**config.mk**
```make
export PLATFORM = ihp-sg13g2
export DESIGN_NAME = serial_add_ctrl
export DESIGN_NICKNAME = d
export VERILOG_FILES = /design/src/rtl/serial_add_ctrl.sv
export SDC_FILE = /design/constraint.sdc
export NUM_CORES = 1
export LEC_CHECK = 0
export CAP_MARGIN = 25
export CELL_PAD_IN_SITES_DETAIL_PLACEMENT = 1
export CELL_PAD_IN_SITES_GLOBAL_PLACEMENT = 1
export CORE_ASPECT_RATIO = 1.2
export CORE_MARGIN = 20
export CORE_UTILIZATION = 51
export CTS_CLUSTER_SIZE = 6
export DETAILED_ROUTE_END_ITERATION = 10
export DONT_BUFFER_PORTS = 1
export PLACE_DENSITY_LB_ADDON = 0.2
export SKIP_CTS_REPAIR_TIMING = 1
export SLEW_MARGIN = 20
export SYNTH_ARGS = -nofsm -noshare
export SYNTH_HDL_FRONTEND = slang
export SYNTH_SLANG_ARGS = --single-unit
```
**constraint.sdc**
```tcl
create_clock -name clk -period 1.5 [get_ports clk]
set_clock_uncertainty 0.1 [all_clocks]
set_input_delay 0.3 -clock clk [delete_from_list [all_inputs] [get_ports clk]]
set_output_delay 0.3 -clock clk [all_outputs]
set_load 0.05 [all_outputs]
```
**src/rtl/serial_add_ctrl.sv**
```systemverilog
// Bit-serial adder controller: sequences one fa_vr over WIDTH cycles (LSB first)
// behind a start/busy/done handshake. Define SERIAL_ADD_SUB_EN to add the `sub` port (a - b).

module fa_vr (
  output logic sum,
  output logic carry,
  input  logic a,
  input  logic b,
  input  logic c_in
);
  assign sum   = a ^ b ^ c_in;
  assign carry = (a & b) | (c_in & (a ^ b));
endmodule

module serial_add_ctrl #(
  parameter int WIDTH = 8
) (
  input  logic             clk,
  input  logic             reset,
  input  logic             start,
  input  logic [WIDTH-1:0] a,
  input  logic [WIDTH-1:0] b,
  input  logic             c_in,
`ifdef SERIAL_ADD_SUB_EN
  input  logic             sub,
`endif
  output logic             busy,
  output logic             done,
  output logic [WIDTH-1:0] sum,
  output logic             c_out
);

  localparam int CW = $clog2(WIDTH);

  typedef enum logic [1:0] {
    IDLE,
    RUN,
    DONE
  } state_t;

  state_t           state, state_nxt;
  logic [WIDTH-1:0] sh_a, sh_b;
  logic [WIDTH-2:0] sh_r;
  logic             carry;
  logic [CW-1:0]    cnt;
  logic             fa_sum, fa_carry;
  logic [WIDTH-1:0] r_nxt;
  logic [WIDTH-1:0] b_load;
  logic             c_load;
  logic             last;

  // Subtraction is a + ~b + 1, so only the loaded operand and carry differ.
`ifdef SERIAL_ADD_SUB_EN
  assign b_load = sub ? ~b : b;
  assign c_load = sub ? 1'b1 : c_in;
`else
  assign b_load = b;
  assign c_load = c_in;
`endif

  fa_vr u_fa (
    .sum   (fa_sum),
    .carry (fa_carry),
    .a     (sh_a[0]),
    .b     (sh_b[0]),
    .c_in  (carry)
  );

  // Result bits enter at the MSB end; r_nxt is the full word once the last bit lands.
  assign r_nxt = {fa_sum, sh_r};
  assign last  = (cnt == CW'(WIDTH - 1));

  // NOTE: non-blocking assignments in clocked blocks so every register samples pre-edge values.
  always_ff @(posedge clk or posedge reset) begin
    if (reset) state <= IDLE;
    else       state <= state_nxt;
  end

  // NOTE: every output of this block gets a default first, so no path can infer a latch.
  always_comb begin
    state_nxt = state;
    busy      = 1'b0;
    done      = 1'b0;
    case (state)
      IDLE: if (start) state_nxt = RUN;
      RUN: begin
        busy = 1'b1;
        if (last) state_nxt = DONE;
      end
      DONE: begin
        done      = 1'b1;
        state_nxt = IDLE;
      end
      default: state_nxt = IDLE;
    endcase
  end

  always_ff @(posedge clk or posedge reset) begin
    if (reset) begin
      sh_a  <= '0;
      sh_b  <= '0;
      sh_r  <= '0;
      carry <= 1'b0;
      cnt   <= '0;
      sum   <= '0;
      c_out <= 1'b0;
    end else begin
      case (state)
        IDLE: begin
          if (start) begin
            sh_a  <= a;
            sh_b  <= b_load;
            carry <= c_load;
            cnt   <= '0;
          end
        end
        RUN: begin
          sh_r  <= r_nxt[WIDTH-1:1];
          carry <= fa_carry;
          sh_a  <= sh_a >> 1;
          sh_b  <= sh_b >> 1;
          cnt   <= cnt + 1'b1;
          if (last) begin
            sum   <= r_nxt;
            c_out <= fa_carry;
          end
        end
        default: ;
      endcase
    end
  end

endmodule

```
==> impl_metrics.csv, run 1 <==
group,metric,value,unit
worst_setup_path,rr_endpoint,"sum[1]",
routing,dr_wl_metal3,2000,µm
final_layout,num-fill-cells,348,
sta,setup_slack,163,ps
pwr,power_density,1170,mW/mm²
final_layout,seq_area,0.00186,mm²
yosys,synth_top_flop_cell,"dfrbpq_1",
routing,vias,1004,
worst_setup_path,crit_chain,"nand4_1 -> nor2_1 -> buf_1 -> mux2_1",
clock_network,ctsHtreeMaxLevel,3,
sta,max_freq,748,MHz
worst_setup_path,path_depth,4,
min_path,holdCritPathClass,"input port to flop",
placed_design,place_ws,164,ps
global_routing,grt_start_max_net_pins,9,
routing,via_per_inst,6.78,
yosys,synth_area_leaders,"dfrbpq_1 (58%), mux2_1 (22%), mux2_2 (4.4%)",
pwr,total_leakage_power,172,nW
routing,drtAntennaViolNets,0,
worst_setup_path,critical_path.slowest_cell,"dfrbpq_1",
worst_setup_path,cp-end-kind,"flop",
routing,dr.pass1.iters,4,
sta,setup_viol,0,
worst_setup_path,regToRegSetupSlack,160,ps
routing,dr_wl_metal4,14,µm
global_routing,antenna_found_initial,0,
die,start_util,0.535,
sta,hold_viol,0,
pwr,power.total,3.87,mW
global_routing,grt_pass1_wl,7620,µm
routing,drc_errors,0,
clock_network,clock-sinks,38,
global_routing,overflow,0,
clock_network,clk_latency,220,ps
sta,finalSetupTns,0,ps
min_path,min_from,"start",
yosys,synth_seq_cells,38,
routing,metal2_length,2880,µm
final_layout,final_area,0.00331,mm²
sta,min_period,1340,ps
final_layout,drive_gt1_frac,0.169,
worst_setup_path,critical_path_class,"flop to flop",
yosys,syn-num-nets,147,
worst_setup_path,critPathMaxFanout,8,
final_layout,multi_input_area,0.00115,mm²
min_path,min_path_cells,2,
sta,max_slew_margin,0.903,
worst_setup_path,max_stage_delay,260,ps
sta,tightest_slew,243,ps
run_status,status,"completed",
die,io_pins,31,
die,die_w,112,µm
worst_setup_path,critPathBufInv,1,
final_layout,area_growth,3.99,%
clock_network,path_clk_slew,40,ps
clock_network,cts_max_path_buffers,2,
die,core,0.00595,mm²
die,die_h,127,µm
yosys,syn-mean-instance-area,25.1,µm²
worst_setup_path,required,1500,ps
sta,timing.final.crit_share,0.892,
yosys,synth_most_common_cell,"mux2_1",
sta,rsz0062_at_grt,"no",
yosys,yosysSeqAreaShare,0.585,
flow_run,drv_cap,0,
routing,detail_route.wl_per_cell,33.1,µm
placed_design,dp_hpwl,3790,µm
yosys,netlist_instances,127,
worst_setup_path,critPathTopFamily,"simple AND/OR/NAND/NOR gates",
min_path,min_to,"sh_a[7]",
final_layout,fin_util,0.556,
worst_setup_path,arrival,1340,ps
global_routing,grt.total_usage,0.0529,
worst_setup_path,worstSetupStartpointType,"flop",
yosys,yosysWarningCount,1,
yosys,syn_area,0.00318,mm²
yosys,netlist.area_leader.share,0.585,
sta,drv_fanout,0,
clock_network,numCtsBuffers,9,
clock_network,root_buffer,"buf_4",
yosys,synth_common_cells,"mux2_1 (39), dfrbpq_1 (38), inv_1 (8)",
clock_network,cts_tree,"done",
yosys,synthDistinctLibCells,23,
die,tap_cells,0,
final_layout,final_net_count,168,
sta,maxSlewViolCount,0,
die,rows,22,
routing,finalWirelength,4900,µm
worst_setup_path,rr_worst_depth,4,
yosys,synth_top_cell_by_area,"dfrbpq_1",
die,die_area,0.0142,mm²
placed_design,placed_area,0.00317,mm²
routing,dr.first_iter.drc_count,19,
pwr,peakVddDrop,4990,µV
final_layout,diodes,0,
global_routing,first_global_vias,1097,
worst_setup_path,worstReg2RegStart,"state[0]",
placed_design,gp_congestion,0.502,
placed_design,io_buffers,0,
## routing by layer
metal	up-vias	global-route usage	share of wire
Metal3	4	0.0740	0.41
Metal1	519	-	-
Metal4	0	0	0.0029
Metal2	481	0.147	0.59
Metal5	-	0	0
## state kept, by name, indices dropped and copies added, names as in the netlist
name / count
c_out: 1
carry: 1
cnt: 3
sh_a: 8
sh_b: 8
sh_r: 7
state: 2
sum: 8
## worst register-to-register path: stages (launching register included)
cell and delay (ps):
dfrbpq_1 260, nand4_1 200, nor2_1 170, buf_1 260, mux2_1 220
## how the worst max path moves through the flow
stage	from	endpoint	slack [ps]
after floorplan	reset	c_out	230
after CTS	state[0]	sum[4]	130
after global routing	state[0]	sum[2]	60
final	state[0]	sum[1]	160
after detailed placement	state[0]	sum[4]	160
after global placement	state[0]	sum[4]	210
## placed cells by master (no fill, tap or decap)
master / instances
mux2_1: 39
dfrbpq_1: 38
buf_1: 11
inv_1: 10
buf_4: 9
mux2_2: 7
o21ai_1: 6
nor2_1: 4
buf_2: 4
nor2b_1: 3
nor2_2: 2
or2_2: 2
xnor2_1: 2
nand3_1: 2
nand2b_2: 1
nand2_1: 1
a21o_1: 1
nand2b_1: 1
nor4_1: 1
a221oi_1: 1
nand4_1: 1
a21oi_1: 1
and2_1: 1
## stage by stage
step,cells,hold slack (ps)
floorplan,127,176
global placement,137,190
detailed placement,137,204
CTS,148,77.3
global route,148,64.4
finish,148,86.4
## where the power goes
group / switching [mW] / internal (mW)
sequential: 0.402 / 2.03
combinational: 0.346 / 0.644
clock: 0.224 / 0.224
## kinds of logic after synthesis
logic type | count (synthesis) | synth area share
muxes | 46 | 0.266
DFF | 38 | 0.585
and+or+nand+nor | 19 | 0.0564
buffers and inverters | 13 | 0.0547
AOI/OAI and AO/OA | 9 | 0.0285
xor gates and xnor gates | 2 | 0.00912
## cell type report
class                   count  share of cell area
clock buffers               9              0.0395
repair buffers             15              0.0351
inverters                   8              0.0132
multi-input cells          76               0.346
clock inverters             2             0.00329
flip-flops and latches     38               0.562
No activity file was read; power rests on OpenSTA's default activity.
==> run 2: changes to the inputs <==
Settings changed: CORE_MARGIN 20 to 35.
==> run 2 against run 1 <==
Count of clock-buffer cells in the layout stayed put. Global-route usage is 2.0 points lower. Total power increased by 0.13%. Combinational power is essentially flat. Critical path depth rose by 1. Non-clock buffer count rose by 1. Core utilization down 0.19 points. Final cell count up 0.68%.
==> impl_metrics.csv, run 2 (synthesis gave the netlist of run 1 again) <==
group,metric,value,unit
final_layout,fin_util,0.555,
final_layout,diodes,0,
final_layout,most-common-layout-cells,"mux2_1 (39), dfrbpq_1 (38), buf_1 (13)",
sta,max_slew_margin,0.901,
sta,maxSlewViolCount,0,
die,die_h,157,µm
global_routing,grt_start_max_net_pins,9,
min_path,min_from,"start",
clock_network,clock-sinks,38,
placed_design,gp_congestion,0.491,
sta,min_period,1330,ps
die,tap_cells,0,
clock_network,cts_tree,"done",
placed_design,dp_hpwl,4060,µm
run_status,status,"completed",
pwr,total_leakage_power,175,nW
routing,dr.pass1.iters,4,
sta,setup_slack,173,ps
die,io_pins,31,
pwr,seq_power_share,0.628,
min_path,holdCritPathClass,"input port to flop",
routing,finalWirelength,5120,µm
final_layout,reg_top3,"sh_a x8, sh_b x8, sum x8",
pwr,p_sw,0.967,mW
sta,setup_viol,0,
die,die_w,142,µm
final_layout,drive_gt1_frac,0.161,
final_layout,num-fill-cells,351,
routing,detail_route.wl_per_cell,34.4,µm
worst_setup_path,critPathMaxFanout,8,
sta,max_freq,754,MHz
routing,vias,963,
global_routing,first_global_vias,1037,
sta,tightest_slew,248,ps
worst_setup_path,rr_endpoint,"sh_a[5]",
global_routing,overflow,0,
clock_network,root_buffer,"buf_4",
min_path,min_path_cells,2,
final_layout,final_net_count,169,
pwr,intPower,2.91,mW
global_routing,antenna_found_initial,0,
sta,finalSetupTns,0,ps
worst_setup_path,regToRegSetupSlack,170,ps
sta,rsz0062_at_grt,"no",
pwr,power_density,1170,mW/mm²
final_layout,area_growth,4.33,%
routing,via_per_inst,6.46,
die,rows,22,
sta,timing.final.crit_share,0.884,
worst_setup_path,rr_worst_depth,5,
placed_design,place_inst,136,
final_layout,multi_input_area,0.00115,mm²
routing,drc_errors,0,
flow_run,drv_cap,0,
pwr,power.total,3.88,mW
worst_setup_path,arrival,1330,ps
worst_setup_path,cp-end-kind,"flop",
clock_network,clk_latency,220,ps
placed_design,io_buffers,0,
pwr,p_clk_frac,0.113,
worst_setup_path,worstReg2RegStart,"state[1]",
final_layout,seq_area,0.00186,mm²
clock_network,cts_max_path_buffers,2,
placed_design,place_ws,193,ps
pwr,share_comb_of_total_power,0.258,
die,start_util,0.532,
global_routing,grt.total_usage,0.0330,
pwr,peakVddDrop,9550,µV
min_path,min_to,"sh_b[7]",
pwr,p_sw_frac,0.250,
sta,hold_viol,0,
worst_setup_path,critical_path_class,"flop to flop",
worst_setup_path,worstSetupStartpoint,"state[1]",
routing,dr.first_iter.drc_count,54,
final_layout,final_common_cell,"mux2_1",
worst_setup_path,required,1500,ps
routing,drtAntennaViolNets,0,
sta,drv_fanout,0,
clock_network,numCtsBuffers,9,
worst_setup_path,worstSetupStartpointType,"flop",
die,die_area,0.0222,mm²
global_routing,grt_pass1_wl,7470,µm
final_layout,fin_cells,149,
clock_network,path_clk_slew,40,ps
clock_network,ctsHtreeMaxLevel,3,
die,core,0.00599,mm²
run 2: final cells by class:
class / count / share of cell area
sequential: 38 / 0.561
multi-input combinational: 76 / 0.345
clock buffer: 9 / 0.0393
timing repair buffer: 16 / 0.0383
inverter: 8 / 0.0131
clock inverter: 2 / 0.00328
run 2: stage by stage:
step / cell area (µm²) / hold WS, ps
2_1_floorplan: 3180 / 176
5_1_grt: 3320 / 61.7
6_report: 3320 / 81.2
3_5_place_dp: 3160 / 188
3_3_place_gp: 3160 / 190
4_1_cts: 3310 / 65.1
run 2: worst max path at each step:
stage / end / slack (ps)
detailed placement: sum[3] / 190
global placement: sum[0] / 200
finish: sh_a[5] / 170
floorplan: c_out / 230
CTS: busy / 80
global route: sh_a[5] / 100
run 2: power by group through the flow:
stage | Combinational [mW] | Sequential, mW | Clock, mW
after global routing | 1.08 | 2.49 | 0.496
after detailed placement | 0.993 | 2.47 | 0
after floorplan | 0.954 | 2.37 | 0
after CTS | 1.00 | 2.45 | 0.459
after global placement | 0.967 | 2.45 | 0
final | 1.00 | 2.43 | 0.440
run 2: critical path, stage by stage (launching register included):
cell and delay, ps:
dfrbpq_1 240, nand2b_2 130, buf_1 150, buf_1 240, mux2_1 210, mux2_2 130
run 2: layer usage:
layer | GRT usage | wire [µm] | vias to the layer above
Metal2 | 0.0840 | 2890 | 431
Metal3 | 0.0514 | 2180 | 18
Metal4 | 0 | 52 | 0
Metal1 | - | - | 514
Metal5 | 0 | 0 | -
==> run 3: changes to the inputs <==
Settings changed: GPL_ROUTABILITY_DRIVEN set to 0, SYNTH_HIERARCHICAL set to 1.
==> run 3 against run 2 <==
Final cell count is 4.7% lower. Register-to-register slack better by 40 ps. Synthesized cell count is 4.7% lower. Fmax is 1.3% lower. Core utilization is 2.5 points higher. Count of clock-buffer cells in the layout stayed put. Via count is 4.9% lower.
==> impl_metrics.csv, run 3 <==
group,metric,value,unit
pwr,p_sw,0.932,mW
pwr,total_leakage_power,157,nW
final_layout,fin_util,0.579,
clock_network,ctsHtreeMaxLevel,3,
yosys,synth_area_leaders,"dfrbpq_1 (60%), mux2_1 (23%), mux2_2 (5.1%)",
pwr,intPower,2.82,mW
final_layout,area_growth,4.47,%
die,die_area,0.0220,mm²
pwr,seq_power_share,0.639,
routing,highest_layer,"Metal3",
routing,dr_wl_metal4,0,µm
sta,whs,140,ps
yosys,synth_most_common_cell,"mux2_1",
yosys,syn-mean-instance-area,25.8,µm²
final_layout,diodes,0,
yosys,synth_seq_cells,38,
pwr,power.total,3.76,mW
die,start_util,0.554,
routing,via_per_inst,6.45,
die,die_w,141,µm
routing,detail_route.wl_per_cell,35.1,µm
min_path,holdCritPathClass,"input port to flop",
worst_setup_path,cp-end-kind,"output port",
routing,drtAntennaViolNets,0,
global_routing,grt_start_max_net_pins,9,
pwr,p_clk_frac,0.117,
sta,drv_fanout,0,
clock_network,cts_tree,"done",
worst_setup_path,worstSetupStartpointType,"flop",
sta,setup_viol,0,
clock_network,clk_latency,220,ps
clock_network,root_buffer,"buf_4",
global_routing,grt_pass1_wl,7510,µm
final_layout,final_common_cell,"mux2_1",
sta,max_slew_margin,0.861,
die,tap_cells,0,
clock_network,cts_max_path_buffers,2,
sta,max_freq,744,MHz
yosys,syn_area,0.00313,mm²
sta,maxSlewViolCount,0,
sta,finalSetupTns,0,ps
final_layout,most-common-layout-cells,"mux2_1 (39), dfrbpq_1 (38), buf_1 (12)",
run_status,status,"completed",
yosys,syn-num-nets,141,
yosys,synth_common_cells,"mux2_1 (39), dfrbpq_1 (38), mux2_2 (8)",
yosys,netlist_instances,121,
die,die_h,156,µm
worst_setup_path,arrival,940,ps
yosys,yosysWarningCount,4,
global_routing,antenna_found_initial,0,
yosys,synth_top_cell_by_area,"dfrbpq_1",
die,rows,21,
global_routing,grt.total_usage,0.0321,
pwr,power_density,1150,mW/mm²
placed_design,dp_hpwl,3950,µm
clock_network,numCtsBuffers,9,
sta,min_period,1340,ps
final_layout,reg_top3,"sh_a x8, sh_b x8, sum x8",
yosys,netlist.area_leader.share,0.595,
worst_setup_path,critical_path_class,"flop to output port",
routing,dr.first_iter.drc_count,58,
routing,vias,916,
die,core,0.00564,mm²
global_routing,overflow,0,
sta,setup_slack,156,ps
sta,tightest_slew,349,ps
global_routing,first_global_vias,1076,
clock_network,clock-sinks,38,
final_layout,final_net_count,162,
flow_run,drv_cap,0,
worst_setup_path,required,1100,ps
final_layout,drive_gt1_frac,0.155,
placed_design,io_buffers,0,
pwr,peakVddDrop,4670,µV
yosys,synthDistinctLibCells,18,
pwr,p_sw_frac,0.248,
placed_design,place_ws,223,ps
worst_setup_path,critPathMaxFanout,8,
yosys,yosysSeqAreaShare,0.595,
routing,metal2_length,2620,µm
die,io_pins,31,
routing,finalWirelength,4980,µm
pwr,share_comb_of_total_power,0.245,
routing,drc_errors,0,
clock_network,path_clk_slew,40,ps
sta,rsz0062_at_grt,"no",
yosys,synth_top_flop_cell,"dfrbpq_1",
routing,dr_wl_metal3,2360,µm
routing,dr.pass1.iters,4,
sta,hold_viol,0,
sta,timing.final.crit_share,0.896,
-- run 3: cell types whose count changed in the layout (fill, tap and decap cells not counted), sizes merged, moves of 2 or more --
cell / before / now
nor2b: 3 / 1
a22oi: 0 / 3
inv: 10 / 7
or2: 2 / 0
nand2: 1 / 3
-- run 3: logic make-up (layout without fill, tap and decap cells) --
logic type,after synthesis,in the layout,synth area share
flip-flops,38,38,0.595
AO/OA/AOI/OAI,11,11,0.0336
AND/OR/NAND/NOR,13,13,0.0348
multiplexers,47,47,0.277
XOR/XNOR,2,2,0.00929
buffers and inverters,10,31,0.0493
-- run 3: worst paths after layout --
| path | start | depth (start not counted) | slack [ps] | to |
|---|---|---|---|---|
| setup / recovery | state[1] | 3 | 160 | busy |
| hold / removal | a[7] | 2 | 140 | sh_a[7] |
| setup reg to reg | state[0] | 4 | 210 | sum[2] |
| hold reg to reg | sh_a[3] | 1 | 220 | sh_a[3] |
| max in group asynchronous | reset | 3 | 680 | cnt[0] |
| min in group asynchronous | reset | 1 | 160 | sum[4] |
-- run 3: area by class of cell --
| type | instances | area (µm²) |
|---|---|---|
| fill | 324 | 2370 |
| sequential | 38 | 1860 |
| multi-input combinational | 73 | 1110 |
| clock buffer | 9 | 131 |
| timing repair buffer | 15 | 120 |
| inverter | 5 | 32.7 |
| clock inverter | 2 | 10.9 |
-- run 3: per-layer routing --
layer / GRT usage / vias up
Metal5: 0 / -
Metal1: - / 500
Metal4: 0 / 0
Metal2: 0.0776 / 416
Metal3: 0.0532 / 0
-- run 3: critical path, cell delays in order, from the launching register on --
cell,delay (ps)
dfrbpq_1,230
nand2b_2,230
inv_4,50
buf_2,210
-- run 3: per-stage QoR --
stage	instance area (µm²)	cells
after floorplan	3130	121
after detailed placement	3120	131
final	3270	142
after global placement	3120	131
after global routing	3270	142
after CTS	3270	142
-- run 3: power by group through the flow --
stage / registers, mW / clock network (mW) / logic [mW]
6_report: 2.40 / 0.438 / 0.920
5_1_grt: 2.45 / 0.488 / 0.994
4_1_cts: 2.42 / 0.454 / 0.930
3_5_place_dp: 2.44 / 0 / 0.926
3_3_place_gp: 2.42 / 0 / 0.892
2_1_floorplan: 2.34 / 0 / 0.891
